===== src/rtl/hbridge_pkg.sv =====
// Shared types and defaults for the H-bridge PWM command stage.
package hbridge_pkg;

    typedef enum logic {
        RUN   = 1'b0,
        COAST = 1'b1
    } state_t;

    localparam int CNT_W_DEF  = 8;
    localparam int PERIOD_DEF = 250;

endpackage


===== src/rtl/pwm_period_counter.sv =====
// Free-running PWM period counter: counts 0..PERIOD-1 and flags the wrap cycle.
module pwm_period_counter #(
    parameter int CNT_W  = 8,
    parameter int PERIOD = 250
) (
    input  logic             i_clk,
    input  logic             i_rst,
    output logic [CNT_W-1:0] o_cnt,
    output logic             o_wrap
);

    logic [CNT_W-1:0] r_cnt;
    logic             w_wrap;

    assign w_wrap = (r_cnt == CNT_W'(PERIOD - 1));

    always_ff @(posedge i_clk) begin
        if (i_rst) begin
            r_cnt <= '0;
        end else if (w_wrap) begin
            r_cnt <= '0;
        end else begin
            r_cnt <= r_cnt + 1'b1;
        end
    end

    assign o_cnt  = r_cnt;
    assign o_wrap = w_wrap;

endmodule


===== src/rtl/hbridge_pwm.sv =====
// Command stage for the H-bridge driver: period-aligned duty/direction updates,
// with a forced one-period coast on every direction reversal.
module hbridge_pwm
    import hbridge_pkg::*;
#(
    parameter int CNT_W  = CNT_W_DEF,
    parameter int PERIOD = PERIOD_DEF
) (
    input  logic             sys_clk,
    input  logic             sys_rst,
    input  logic             cmd_valid,
    output logic             cmd_ready,
    input  logic [CNT_W-1:0] cmd_duty,
    input  logic             cmd_dir,
    input  logic             kill,
    output logic             en,
    output logic             d,
    output logic             period_strobe
);

    logic [CNT_W-1:0] w_cnt;
    logic             w_wrap;
    logic             w_hs;
    logic [CNT_W-1:0] w_pend_clamp;

    logic [CNT_W-1:0] r_pend_duty;
    logic             r_pend_dir;
    logic             r_pend_valid;
    logic [CNT_W-1:0] r_rev_duty;
    logic             r_rev_dir;
    logic [CNT_W-1:0] r_act_duty;
    logic             r_act_dir;
    state_t           r_state;
    logic             r_en;
    logic             r_d;

    state_t           w_state_nxt;
    logic [CNT_W-1:0] w_act_duty_nxt;
    logic             w_act_dir_nxt;
    logic [CNT_W-1:0] w_rev_duty_nxt;
    logic             w_rev_dir_nxt;
    logic             w_pend_valid_nxt;

    pwm_period_counter #(
        .CNT_W  (CNT_W),
        .PERIOD (PERIOD)
    ) u_cnt (
        .i_clk  (sys_clk),
        .i_rst  (sys_rst),
        .o_cnt  (w_cnt),
        .o_wrap (w_wrap)
    );

    assign cmd_ready    = ~r_pend_valid & ~kill;
    assign w_hs         = cmd_valid & cmd_ready;
    // Clamping to PERIOD keeps cnt < act_duty true on every cycle, so 100% has no wrap gap.
    assign w_pend_clamp = (r_pend_duty >= CNT_W'(PERIOD)) ? CNT_W'(PERIOD) : r_pend_duty;

    always_ff @(posedge sys_clk) begin
        if (sys_rst) begin
            r_pend_duty <= '0;
            r_pend_dir  <= 1'b0;
        end else if (w_hs) begin
            r_pend_duty <= cmd_duty;
            r_pend_dir  <= cmd_dir;
        end
    end

    always_ff @(posedge sys_clk) begin
        if (sys_rst) begin
            r_state      <= RUN;
            r_act_duty   <= '0;
            r_act_dir    <= 1'b0;
            r_rev_duty   <= '0;
            r_rev_dir    <= 1'b0;
            r_pend_valid <= 1'b0;
        end else begin
            r_state      <= w_state_nxt;
            r_act_duty   <= w_act_duty_nxt;
            r_act_dir    <= w_act_dir_nxt;
            r_rev_duty   <= w_rev_duty_nxt;
            r_rev_dir    <= w_rev_dir_nxt;
            r_pend_valid <= w_pend_valid_nxt;
        end
    end

    always_comb begin
        w_state_nxt      = r_state;
        w_act_duty_nxt   = r_act_duty;
        w_act_dir_nxt    = r_act_dir;
        w_rev_duty_nxt   = r_rev_duty;
        w_rev_dir_nxt    = r_rev_dir;
        w_pend_valid_nxt = r_pend_valid;

        if (w_hs) begin
            w_pend_valid_nxt = 1'b1;
        end

        if (w_wrap) begin
            if (r_state == COAST) begin
                // Pending stays put: it applies at the wrap after the coast exits.
                w_act_duty_nxt = r_rev_duty;
                w_act_dir_nxt  = r_rev_dir;
                w_state_nxt    = RUN;
            end else if (r_pend_valid) begin
                w_pend_valid_nxt = 1'b0;
                if ((r_pend_dir == r_act_dir) || (r_act_duty == '0)) begin
                    w_act_duty_nxt = w_pend_clamp;
                    w_act_dir_nxt  = r_pend_dir;
                end else begin
                    w_act_duty_nxt = '0;
                    w_rev_duty_nxt = w_pend_clamp;
                    w_rev_dir_nxt  = r_pend_dir;
                    w_state_nxt    = COAST;
                end
            end
        end

        if (kill) begin
            w_state_nxt      = RUN;
            w_act_duty_nxt   = '0;
            w_pend_valid_nxt = 1'b0;
        end
    end

    always_ff @(posedge sys_clk) begin
        if (sys_rst) begin
            r_en <= 1'b0;
            r_d  <= 1'b0;
        end else begin
            r_en <= ~kill & (r_state == RUN) & (w_cnt < r_act_duty);
            r_d  <= r_act_dir;
        end
    end

    assign en            = r_en;
    assign d             = r_d;
    assign period_strobe = w_wrap;

endmodule

===== config.mk =====
export PLATFORM = ihp-sg13g2
export DESIGN_NAME = hbridge_pwm
export DESIGN_NICKNAME = d
export VERILOG_FILES = /design/src/rtl/hbridge_pkg.sv /design/src/rtl/pwm_period_counter.sv /design/src/rtl/hbridge_pwm.sv
export SDC_FILE = /design/constraint.sdc
export NUM_CORES = 1
export LEC_CHECK = 0
export BUFFER_PORTS_ARGS = -buffer_cell sg13g2_buf_2
export CAP_MARGIN = 0
export CORE_MARGIN = 17
export CORE_UTILIZATION = 45
export DETAILED_ROUTE_END_ITERATION = 7
export GPL_TIMING_DRIVEN = 0
export PLACE_DENSITY = 0.71
export SLEW_MARGIN = 10
export SYNTH_ARGS = -nofsm -noshare
export SYNTH_HDL_FRONTEND = slang
export SYNTH_SLANG_ARGS = --single-unit

===== constraint.sdc =====
create_clock -name sys_clk -period 1.9 [get_ports sys_clk]
set_input_delay 0.19 -clock sys_clk [delete_from_list [all_inputs] [get_ports sys_clk]]
set_output_delay 0.19 -clock sys_clk [all_outputs]
set_load 0.02 [all_outputs]

==> impl_metrics.env, run 1 <==
export IMPL_fmax_mhz=630
export IMPL_start_util=0.480
export IMPL_status="complete, no violations"
export IMPL_portBuffers=15
export IMPL_drive_above_1_share=0.102
export IMPL_post_cts_resized=0
export IMPL_gr_total_overflow=0
export IMPL_cpLargestDelayFamily="simple AND/OR/NAND/NOR gates"
export IMPL_track_usage=0.0587
export IMPL_grt_antenna_before_repair=0
export IMPL_ys_seq_elements=39
export IMPL_ys_seq_area_frac=0.545
export IMPL_io_pins=17
export IMPL_yosysTopAreaCell="dfrbpq_1"
export IMPL_crit_buf_inv=4
export IMPL_rows=22
export IMPL_antenna_cells=0
export IMPL_area_delta_synth_final_pct=17.3
export IMPL_synth_top_area_share=0.545
export IMPL_route_vias_total=1519
export IMPL_drv_fanout=0
export IMPL_tap_cells=0
export IMPL_slowest_stage="dfrbpq_1"
export IMPL_postCtsSetupRepairBufs=0
export IMPL_netlist_area_um2=3510
export IMPL_fp_dieW_um=122
export IMPL_worst_slew_pin_slew_ns=0.342
export IMPL_grt_pass1_vias=1551
export IMPL_holdCritPathClass="input pin to flip-flop"
export IMPL_hpwl_um=4430
export IMPL_critPathLaunchType="flip-flop"
export IMPL_rsz0062_at_grt="false"
export IMPL_leakage_nw=214
export IMPL_maxCapViolations=0
export IMPL_die_area_um2=15000
export IMPL_yosys_warnings=1
export IMPL_worstSkewPairLatency_ns=0.22
export IMPL_clock_sinks=39
export IMPL_synth_area_leaders="dfrbpq_1, nand2_1, a21oi_1, nor2_1, a221oi_1"
export IMPL_fin_nets=289
export IMPL_drtIter0Drc=68
export IMPL_wirelength_um=5740
export IMPL_wl_per_cell_um=20.9
export IMPL_synthCells=204
export IMPL_setup_tns_ns=0
export IMPL_cts_hold_buffers=0
export IMPL_ir_drop_mv=4.50
export IMPL_cpMostUsedCell="nand4_1"
export IMPL_end_kind="flip-flop"
export IMPL_slew_violations=0
export IMPL_antenna_left=0
export IMPL_fin_crit_ns=1.59
export IMPL_grt_pass1_wl_um=9400
export IMPL_worst_path_largest_cell_delay_ns=0.26
export IMPL_synth_distinct_cells=26
export IMPL_cp_cell_sequence="nand4_1, or3_2, inv_4, nand4_1, buf_4, buf_16, buf_1, mux2_1, nor2b_1"
export IMPL_cts_inserted_buffers=9
export IMPL_finalHoldViolations=0
export IMPL_synth_area_per_cell_um2=17.2
export IMPL_path_max_fanout=8
export IMPL_drc=0
export IMPL_clockBufferDepth=2
export IMPL_clk_pin_slew_ns=0.04
export IMPL_grt_max_degree=9
export IMPL_crit_type="flip-flop to flip-flop"
export IMPL_htreeDepth=3
export IMPL_coreArea_um2=7300
export IMPL_skew_ns=0.00386
export IMPL_chipHeight_um=122
export IMPL_drt_pass1_iterations=4
export IMPL_worstPathArrival_ns=1.69
export IMPL_cp_required_ns=2.00
export IMPL_slew_headroom=0.863
export IMPL_setup_viol=0
export IMPL_avgViaCountPerCell=5.52
export IMPL_cts_root_buf="buf_4"
export IMPL_powerDensity_nw_per_um2=374
export IMPL_routabilityCongestion=0.508
export IMPL_fin_util=0.563
export IMPL_period_share=0.836
export IMPL_cts_tree="done"
[state kept, by name, summed over array words and instances (netlist names)]
| name | count |
|---|---|
| r_rev_dir | 1 |
| en | 1 |
| r_act_dir | 1 |
| r_state | 1 |
| r_rev_duty | 8 |
| u_cnt.o_cnt | 8 |
| r_pend_dir | 1 |
| r_pend_valid | 1 |
| r_act_duty | 8 |
| d | 1 |
| r_pend_duty | 8 |
[cells in the final DEF (no fill, tap or decap), drive strengths merged]
master	count
buf	41
dfrbpq	39
tiehi	39
nand2	25
nor2	20
a21oi	19
nor2b	13
nand2b	11
nor3	10
a221oi	9
inv	9
mux2	7
o21ai	7
xnor2	5
nand3	4
nand4	3
nor4	3
or2	3
nand3b	2
and2	2
xor2	2
or3	1
a21o	1
[cell families after synthesis]
logic type      after synthesis  synth area share
mux                           7            0.0362
simple gates                 97             0.234
flops                        39             0.545
buf+inv                      17            0.0455
xor+xnor                      7            0.0290
other cells                   1           0.00207
compound gates               36             0.108
[metrics by stage]
stage	area [um2]	hold WS [ns]	setup WS [ns]	cells	power, mW
floorplan	3780	0.275	0.670	242	1.18
global placement	3920	0.286	0.496	257	1.20
detailed placement	3980	0.293	0.329	265	1.20
CTS	4110	0.122	0.314	275	1.55
global route	4110	0.114	0.177	275	1.59
finish	4110	0.133	0.312	275	1.54
[Yosys cell counts]
master    count
nand2b_1     11
xor2_1        2
buf_1         7
or3_2         1
o21ai_1       7
buf_4         1
xnor2_1       5
inv_1         7
mux2_1        7
nand4_1       3
tiehi         1
nor2b_1      13
inv_4         1
nor4_1        3
and2_1        2
or2_1         3
nor2_1       20
buf_16        1
a21o_1        1
nand3_1       4
a21oi_1      19
nand3b_1      2
nor3_1       10
nand2_1      25
dfrbpq_1     39
a221oi_1      9
[worst reg2reg max path, delay by kind of cell, from the launching register on]
family | cells | stage delay [ns]
buffers and inverters | 4 | 0.40
DFF | 1 | 0.26
muxes | 1 | 0.17
and+or+nand+nor | 4 | 0.64
[final cells by class]
type                    instances  area, um2
plain buffers                   9        111
clock buffers                   9        131
clock inverters                 1       5.44
fillers                       416       3190
inverters                       8       49.0
multi-input cells             147       1430
flip-flops and latches         39       1910
tie cells                      39        283
repair buffers                 23        194
[power by group]
group	internal, mW	switching [mW]
combinational	0.0209	0.0331
clock	0.175	0.177
sequential	1.12	0.00899
total	1.32	0.219
[path summary, 6_finish.rpt]
| kind | from | end | slack (ns) | cells after the start |
|---|---|---|---|---|
| max | u_cnt.o_cnt[5] | r_rev_duty[3] | 0.31 | 9 |
| min | cmd_duty[6] | r_pend_duty[6] | 0.13 | 3 |
| min reg2reg | r_rev_duty[2] | r_rev_duty[2] | 0.30 | 2 |
| max reg2reg | u_cnt.o_cnt[5] | r_rev_duty[3] | 0.31 | 9 |
[per-layer routing]
metal | GRT usage | vias to the layer above | wire length, um
Metal1 | - | 836 | -
Metal2 | 0.158 | 661 | 3260
Metal3 | 0.0852 | 22 | 2370
Metal4 | 0 | 0 | 115
Metal5 | 0 | - | 0
Power figures use the tool's default switching activity.
==> run 2: changes to the inputs <==
ABC_AREA = 1   (was default)
PLACE_DENSITY = 0.73   (was 0.71)
clock period = 1.45 ns   (was 1.9 ns; I/O delays follow)
==> impl_metrics.env, run 2 <==
export IMPL_setup_viol=0
export IMPL_gr_total_overflow=0
export IMPL_io_pins=17
export IMPL_route_vias_total=1724
export IMPL_synthFlopType="dfrbpq_1"
export IMPL_critPathLaunchType="flip-flop"
export IMPL_crit_type="flip-flop to flip-flop"
export IMPL_leakage_nw=233
export IMPL_htreeDepth=3
export IMPL_fin_util=0.555
export IMPL_yosysMostFrequentCell="nand2_1"
export IMPL_skew_ns=0.00301
export IMPL_drv_fanout=0
export IMPL_synth_simple_area_share=0.268
export IMPL_worst_slew_pin_slew_ns=0.204
export IMPL_status="complete, no violations"
export IMPL_cts_hold_buffers=0
export IMPL_antenna_cells=0
export IMPL_synthCells=250
export IMPL_rows=23
export IMPL_min_from="sys_rst"
export IMPL_hold_end="d"
export IMPL_n_fill_cell=445
export IMPL_final_common_cell="nand2_1"
export IMPL_grt_antenna_before_repair=0
export IMPL_layout_common_cells="nand2_1, dfrbpq_1, tiehi, a21oi_1, inv_1"
export IMPL_holdCritPathClass="input pin to flip-flop"
export IMPL_slew_violations=0
export IMPL_cts_tree="done"
export IMPL_finalPower_mw=2.04
export IMPL_whs_path_depth=2
export IMPL_cts_inserted_buffers=9
export IMPL_whs_ns=0.0508
export IMPL_powerDensity_nw_per_um2=471
export IMPL_routabilityCongestion=0.494
export IMPL_synth_commonest_cells="nand2_1, dfrbpq_1, a21oi_1"
export IMPL_synth_area_leaders="dfrbpq_1, nand2_1, a21oi_1, nor2_2, o21ai_1"
export IMPL_avgViaCountPerCell=5.32
export IMPL_worstSkewPairLatency_ns=0.23
export IMPL_muxShareOfSynthArea=0
export IMPL_ir_drop_mv=5.05
export IMPL_synth_distinct_cells=22
export IMPL_period_share=0.931
export IMPL_rsz0062_at_grt="false"
export IMPL_die_area_um2=15500
export IMPL_grt_pass1_vias=1716
export IMPL_fin_nets=338
export IMPL_timing_rr_start="u_cnt.o_cnt[4]"
export IMPL_ys_seq_area_frac=0.518
export IMPL_clock_sinks=39
export IMPL_area_delta_synth_final_pct=17.5
export IMPL_start_util=0.472
export IMPL_wirelength_um=6090
export IMPL_clk_pin_slew_ns=0.04
export IMPL_r2r_slack_ns=0.1
export IMPL_maxCapViolations=0
export IMPL_postCtsSetupRepairBufs=0
export IMPL_fp_dieW_um=125
export IMPL_track_usage=0.0589
export IMPL_portBuffers=16
export IMPL_path_max_fanout=8
export IMPL_worstPathArrival_ns=1.46
export IMPL_wl_per_cell_um=18.8
export IMPL_yosys_warnings=1
export IMPL_drive_above_1_share=0.173
export IMPL_coreArea_um2=7800
export IMPL_netlist_area_um2=3690
export IMPL_finalHoldViolations=0
export IMPL_drtIter0Drc=126
export IMPL_cts_root_buf="buf_4"
export IMPL_synth_comb_area_leader="simple AND/OR/NAND/NOR gates"
export IMPL_cp_required_ns=1.55
export IMPL_fmax_mhz=740
export IMPL_antenna_left=0
export IMPL_clockBufferDepth=2
export IMPL_slew_headroom=0.919
export IMPL_synth_area_per_cell_um2=14.7
export IMPL_synth_compound_area_frac=0.143
export IMPL_chipHeight_um=125
export IMPL_synth_xor_area_share=0.00394
export IMPL_grt_pass1_wl_um=10100
export IMPL_fin_crit_ns=1.35
export IMPL_end_kind="flip-flop"
export IMPL_hpwl_um=4870
export IMPL_yosysTopAreaCell="dfrbpq_1"
export IMPL_r2r_cells=10
export IMPL_grt_max_degree=9
export IMPL_ys_seq_elements=39
export IMPL_drc=0
export IMPL_drt_pass1_iterations=4
export IMPL_r2r_end="r_rev_duty[0]"
export IMPL_tap_cells=0
export IMPL_synth_top_area_share=0.518
[run 2: cell type report]
class | instances | area (um2) | share of cell area
repair buffers | 26 | 232 | 0.0536
plain buffers | 8 | 76.2 | 0.0176
clock buffers | 9 | 131 | 0.0302
multi-input cells | 174 | 1530 | 0.353
clock inverters | 1 | 5.44 | 0.00126
tie cells | 39 | 283 | 0.0654
flip-flops and latches | 39 | 1910 | 0.441
inverters | 28 | 163 | 0.0377
[run 2: what timing repair did]
item | 4_1_cts | 5_1_grt
pin swaps | 0 | 1
gates resized for setup | 2 | 2
endpoints found under the setup margin | 8 | 10
hold endpoints to repair | 0 | 0
[run 2: cells by family after synthesis]
family          Yosys count
compound gates           57
xor+xnor                  1
buf+inv                  36
flops                    39
other cells               1
simple gates            116
[run 2: critical path: stages, from the launching register on]
cell and delay [ns]:
dfrbpq_1 0.23, nand2_2 0.07, nor2_2 0.08, nand2_2 0.13, nor3_2 0.14, buf_4 0.16
and2_1 0.11, buf_8 0.08, buf_4 0.13, nor2_2 0.05, nor2_2 0.06
[run 2: stage by stage]
| stage | cells | instance area, um2 | setup TNS (ns) | setup WS (ns) |
|---|---|---|---|---|
| 3_5_place_dp | 314 | 4180 | -0.617 | -0.0867 |
| 5_1_grt | 324 | 4330 | 0 | 0.000415 |
| 6_report | 324 | 4330 | 0 | 0.0995 |
| 3_3_place_gp | 304 | 4110 | 0 | 0.227 |
| 2_1_floorplan | 288 | 3960 | 0 | 0.410 |
| 4_1_cts | 324 | 4320 | 0 | 0.0531 |
[run 2: worst max-delay path by stage]
stage | to | cells after the start | from
after global placement | r_rev_duty[6] | 8 | u_cnt.o_cnt[3]
after detailed placement | r_rev_duty[0] | 10 | u_cnt.o_cnt[4]
after floorplan | r_rev_dir | 9 | u_cnt.o_cnt[1]
after CTS | r_rev_duty[0] | 10 | u_cnt.o_cnt[4]
after global routing | r_act_duty[6] | 9 | r_act_duty[2]
final | r_rev_duty[0] | 10 | u_cnt.o_cnt[4]
[run 2: per-layer routing]
metal / global-route usage / wire length [um] / up-vias / share of wire
Metal3: 0.0839 / 2500 / 30 / 0.41
Metal4: 0.00123 / 180 / 0 / 0.030
Metal5: 0 / 0 / - / 0
Metal1: - / - / 953 / -
Metal2: 0.161 / 3420 / 741 / 0.56
[run 2: where the power goes]
| group | internal (mW) | switching (mW) | total [mW] |
|---|---|---|---|
| logic | 0.0308 | 0.0608 | 0.0916 |
| clock network | 0.229 | 0.231 | 0.460 |
| registers | 1.48 | 0.00989 | 1.49 |
| total | 1.74 | 0.302 | 2.04 |
==> run 3: changes to the inputs <==
PLACE_DENSITY = 0.74   (was 0.73)
==> impl_metrics.env, run 3 (same netlist as run 2, synthesis figures left out) <==
export IMPL_status="complete, no violations"
export IMPL_clk_pin_slew_ns=0.04
export IMPL_routabilityCongestion=0.490
export IMPL_drtIter0Drc=125
export IMPL_worstPathArrival_ns=1.43
export IMPL_maxCapViolations=0
export IMPL_portBuffers=16
export IMPL_clock_sinks=39
export IMPL_tap_cells=0
export IMPL_die_area_um2=15500
export IMPL_grt_pass1_vias=1753
export IMPL_cp_required_ns=1.55
export IMPL_slew_headroom=0.917
export IMPL_crit_type="flip-flop to flip-flop"
export IMPL_skew_ns=0.00661
export IMPL_layout_common_cells="nand2_1, tiehi, dfrbpq_1, a21oi_1, inv_1"
export IMPL_design_area_um2=4390
export IMPL_finalPower_mw=2.04
export IMPL_dp_slack_ns=-0.112
export IMPL_post_dp_cell_area_um2=4180
export IMPL_path_max_fanout=8
export IMPL_drive_above_1_share=0.176
export IMPL_n_fill_cell=448
export IMPL_grt_pass1_wl_um=10100
export IMPL_hpwl_um=4960
export IMPL_track_usage=0.0596
export IMPL_wirelength_um=6300
export IMPL_grt_antenna_before_repair=0
export IMPL_drt_pass1_iterations=4
export IMPL_cts_root_buf="buf_4"
export IMPL_powerDensity_nw_per_um2=464
export IMPL_whs_path_depth=2
export IMPL_cpMostUsedCell="nor2_2"
export IMPL_cts_hold_buffers=0
export IMPL_htreeDepth=3
export IMPL_setup_tns_ns=0
export IMPL_r2r_end="r_rev_dir"
export IMPL_fin_crit_ns=1.33
export IMPL_finalHoldViolations=0
export IMPL_grt_max_degree=9
export IMPL_avgViaCountPerCell=5.40
export IMPL_cp_cell_sequence="nand2_2, nor2_2, nand2_2, nor3_2, buf_4, and2_1, buf_8, buf_4, nor2_2, nor2_2"
export IMPL_r2r_cells=10
export IMPL_end_kind="flip-flop"
export IMPL_cts_inserted_buffers=9
export IMPL_hold_end="d"
export IMPL_cpLargestDelayFamily="simple AND/OR/NAND/NOR gates"
export IMPL_final_common_cell="nand2_1"
export IMPL_drc=0
export IMPL_rows=23
export IMPL_timing_rr_start="u_cnt.o_cnt[4]"
export IMPL_fin_ws_ns=0.123
export IMPL_drv_fanout=0
export IMPL_fin_nets=344
export IMPL_worstSkewPairLatency_ns=0.22
export IMPL_cts_tree="done"
export IMPL_wl_per_cell_um=19.1
export IMPL_worst_path_largest_cell_delay_ns=0.22
export IMPL_leakage_nw=229
export IMPL_route_vias_total=1781
export IMPL_min_from="sys_rst"
export IMPL_startpoint="u_cnt.o_cnt[4]"
export IMPL_r2r_slack_ns=0.12
export IMPL_antenna_cells=0
export IMPL_critPathLaunchType="flip-flop"
export IMPL_slew_violations=0
export IMPL_coreArea_um2=7800
export IMPL_start_util=0.472
export IMPL_rsz0062_at_grt="false"
export IMPL_setup_viol=0
export IMPL_crit_buf_inv=3
export IMPL_area_delta_synth_final_pct=19.1
export IMPL_clockBufferDepth=2
export IMPL_period_share=0.915
export IMPL_fmax_mhz=754
export IMPL_fp_dieW_um=125
export IMPL_io_pins=17
export IMPL_ir_drop_mv=2.88
export IMPL_fin_util=0.563
export IMPL_holdCritPathClass="input pin to flip-flop"
export IMPL_chipHeight_um=125
export IMPL_slowest_stage="dfrbpq_1"
export IMPL_antenna_left=0
export IMPL_gr_total_overflow=0
export IMPL_worst_slew_pin_slew_ns=0.208
[run 3: final cells by class]
| type | instances | area (um2) | area share |
|---|---|---|---|
| Buffer | 8 | 76.2 | 0.0173 |
| Multi-Input combinational cell | 174 | 1530 | 0.348 |
| Timing Repair Buffer | 32 | 292 | 0.0665 |
| Inverter | 28 | 163 | 0.0372 |
| Clock inverter | 1 | 5.44 | 0.00124 |
| Tie cell | 39 | 283 | 0.0644 |
| Clock buffer | 9 | 131 | 0.0297 |
| Sequential cell | 39 | 1910 | 0.435 |
[run 3: metrics by stage]
step / instances / hold slack (ns)
after floorplan: 288 / 0.198
after global placement: 304 / 0.271
after detailed placement: 314 / 0.285
after CTS: 324 / 0.0428
after global routing: 330 / 0.0369
final: 330 / 0.0501
[run 3: report_power, final]
group | internal, mW | switching (mW)
registers | 1.48 | 0.0108
clock network | 0.229 | 0.226
logic | 0.0308 | 0.0614
total | 1.74 | 0.298
[run 3: worst max path at each step]
stage | end | slack, ns | cells past startpoint
6_report | r_rev_dir | 0.12 | 10
5_1_grt | r_rev_duty[7] | 0.02 | 11
4_1_cts | r_rev_dir | 0.03 | 11
3_5_place_dp | r_rev_dir | -0.11 | 10
3_3_place_gp | r_rev_duty[6] | 0.23 | 8
2_1_floorplan | r_rev_dir | 0.41 | 9
[run 3: what timing repair did]
item / 4_1_cts / 5_1_grt
hold endpoints to repair: 0 / 0
gates resized for setup: 2 / 3
setup buffers: 0 / 6
endpoints found under the setup margin: 8 / 10
pin swaps: 0 / 1
[run 3: worst reg2reg max path, delay by kind of cell (launching register included)]
| family | cells | stage delay, ns |
|---|---|---|
| buf+inv | 3 | 0.37 |
| flops | 1 | 0.22 |
| simple gates | 7 | 0.62 |
[run 3: layer usage]
metal / GRT usage / wire length, um
Metal2: 0.161 / 3440
Metal3: 0.0855 / 2560
Metal4: 0.00153 / 297
Metal5: 0 / 0
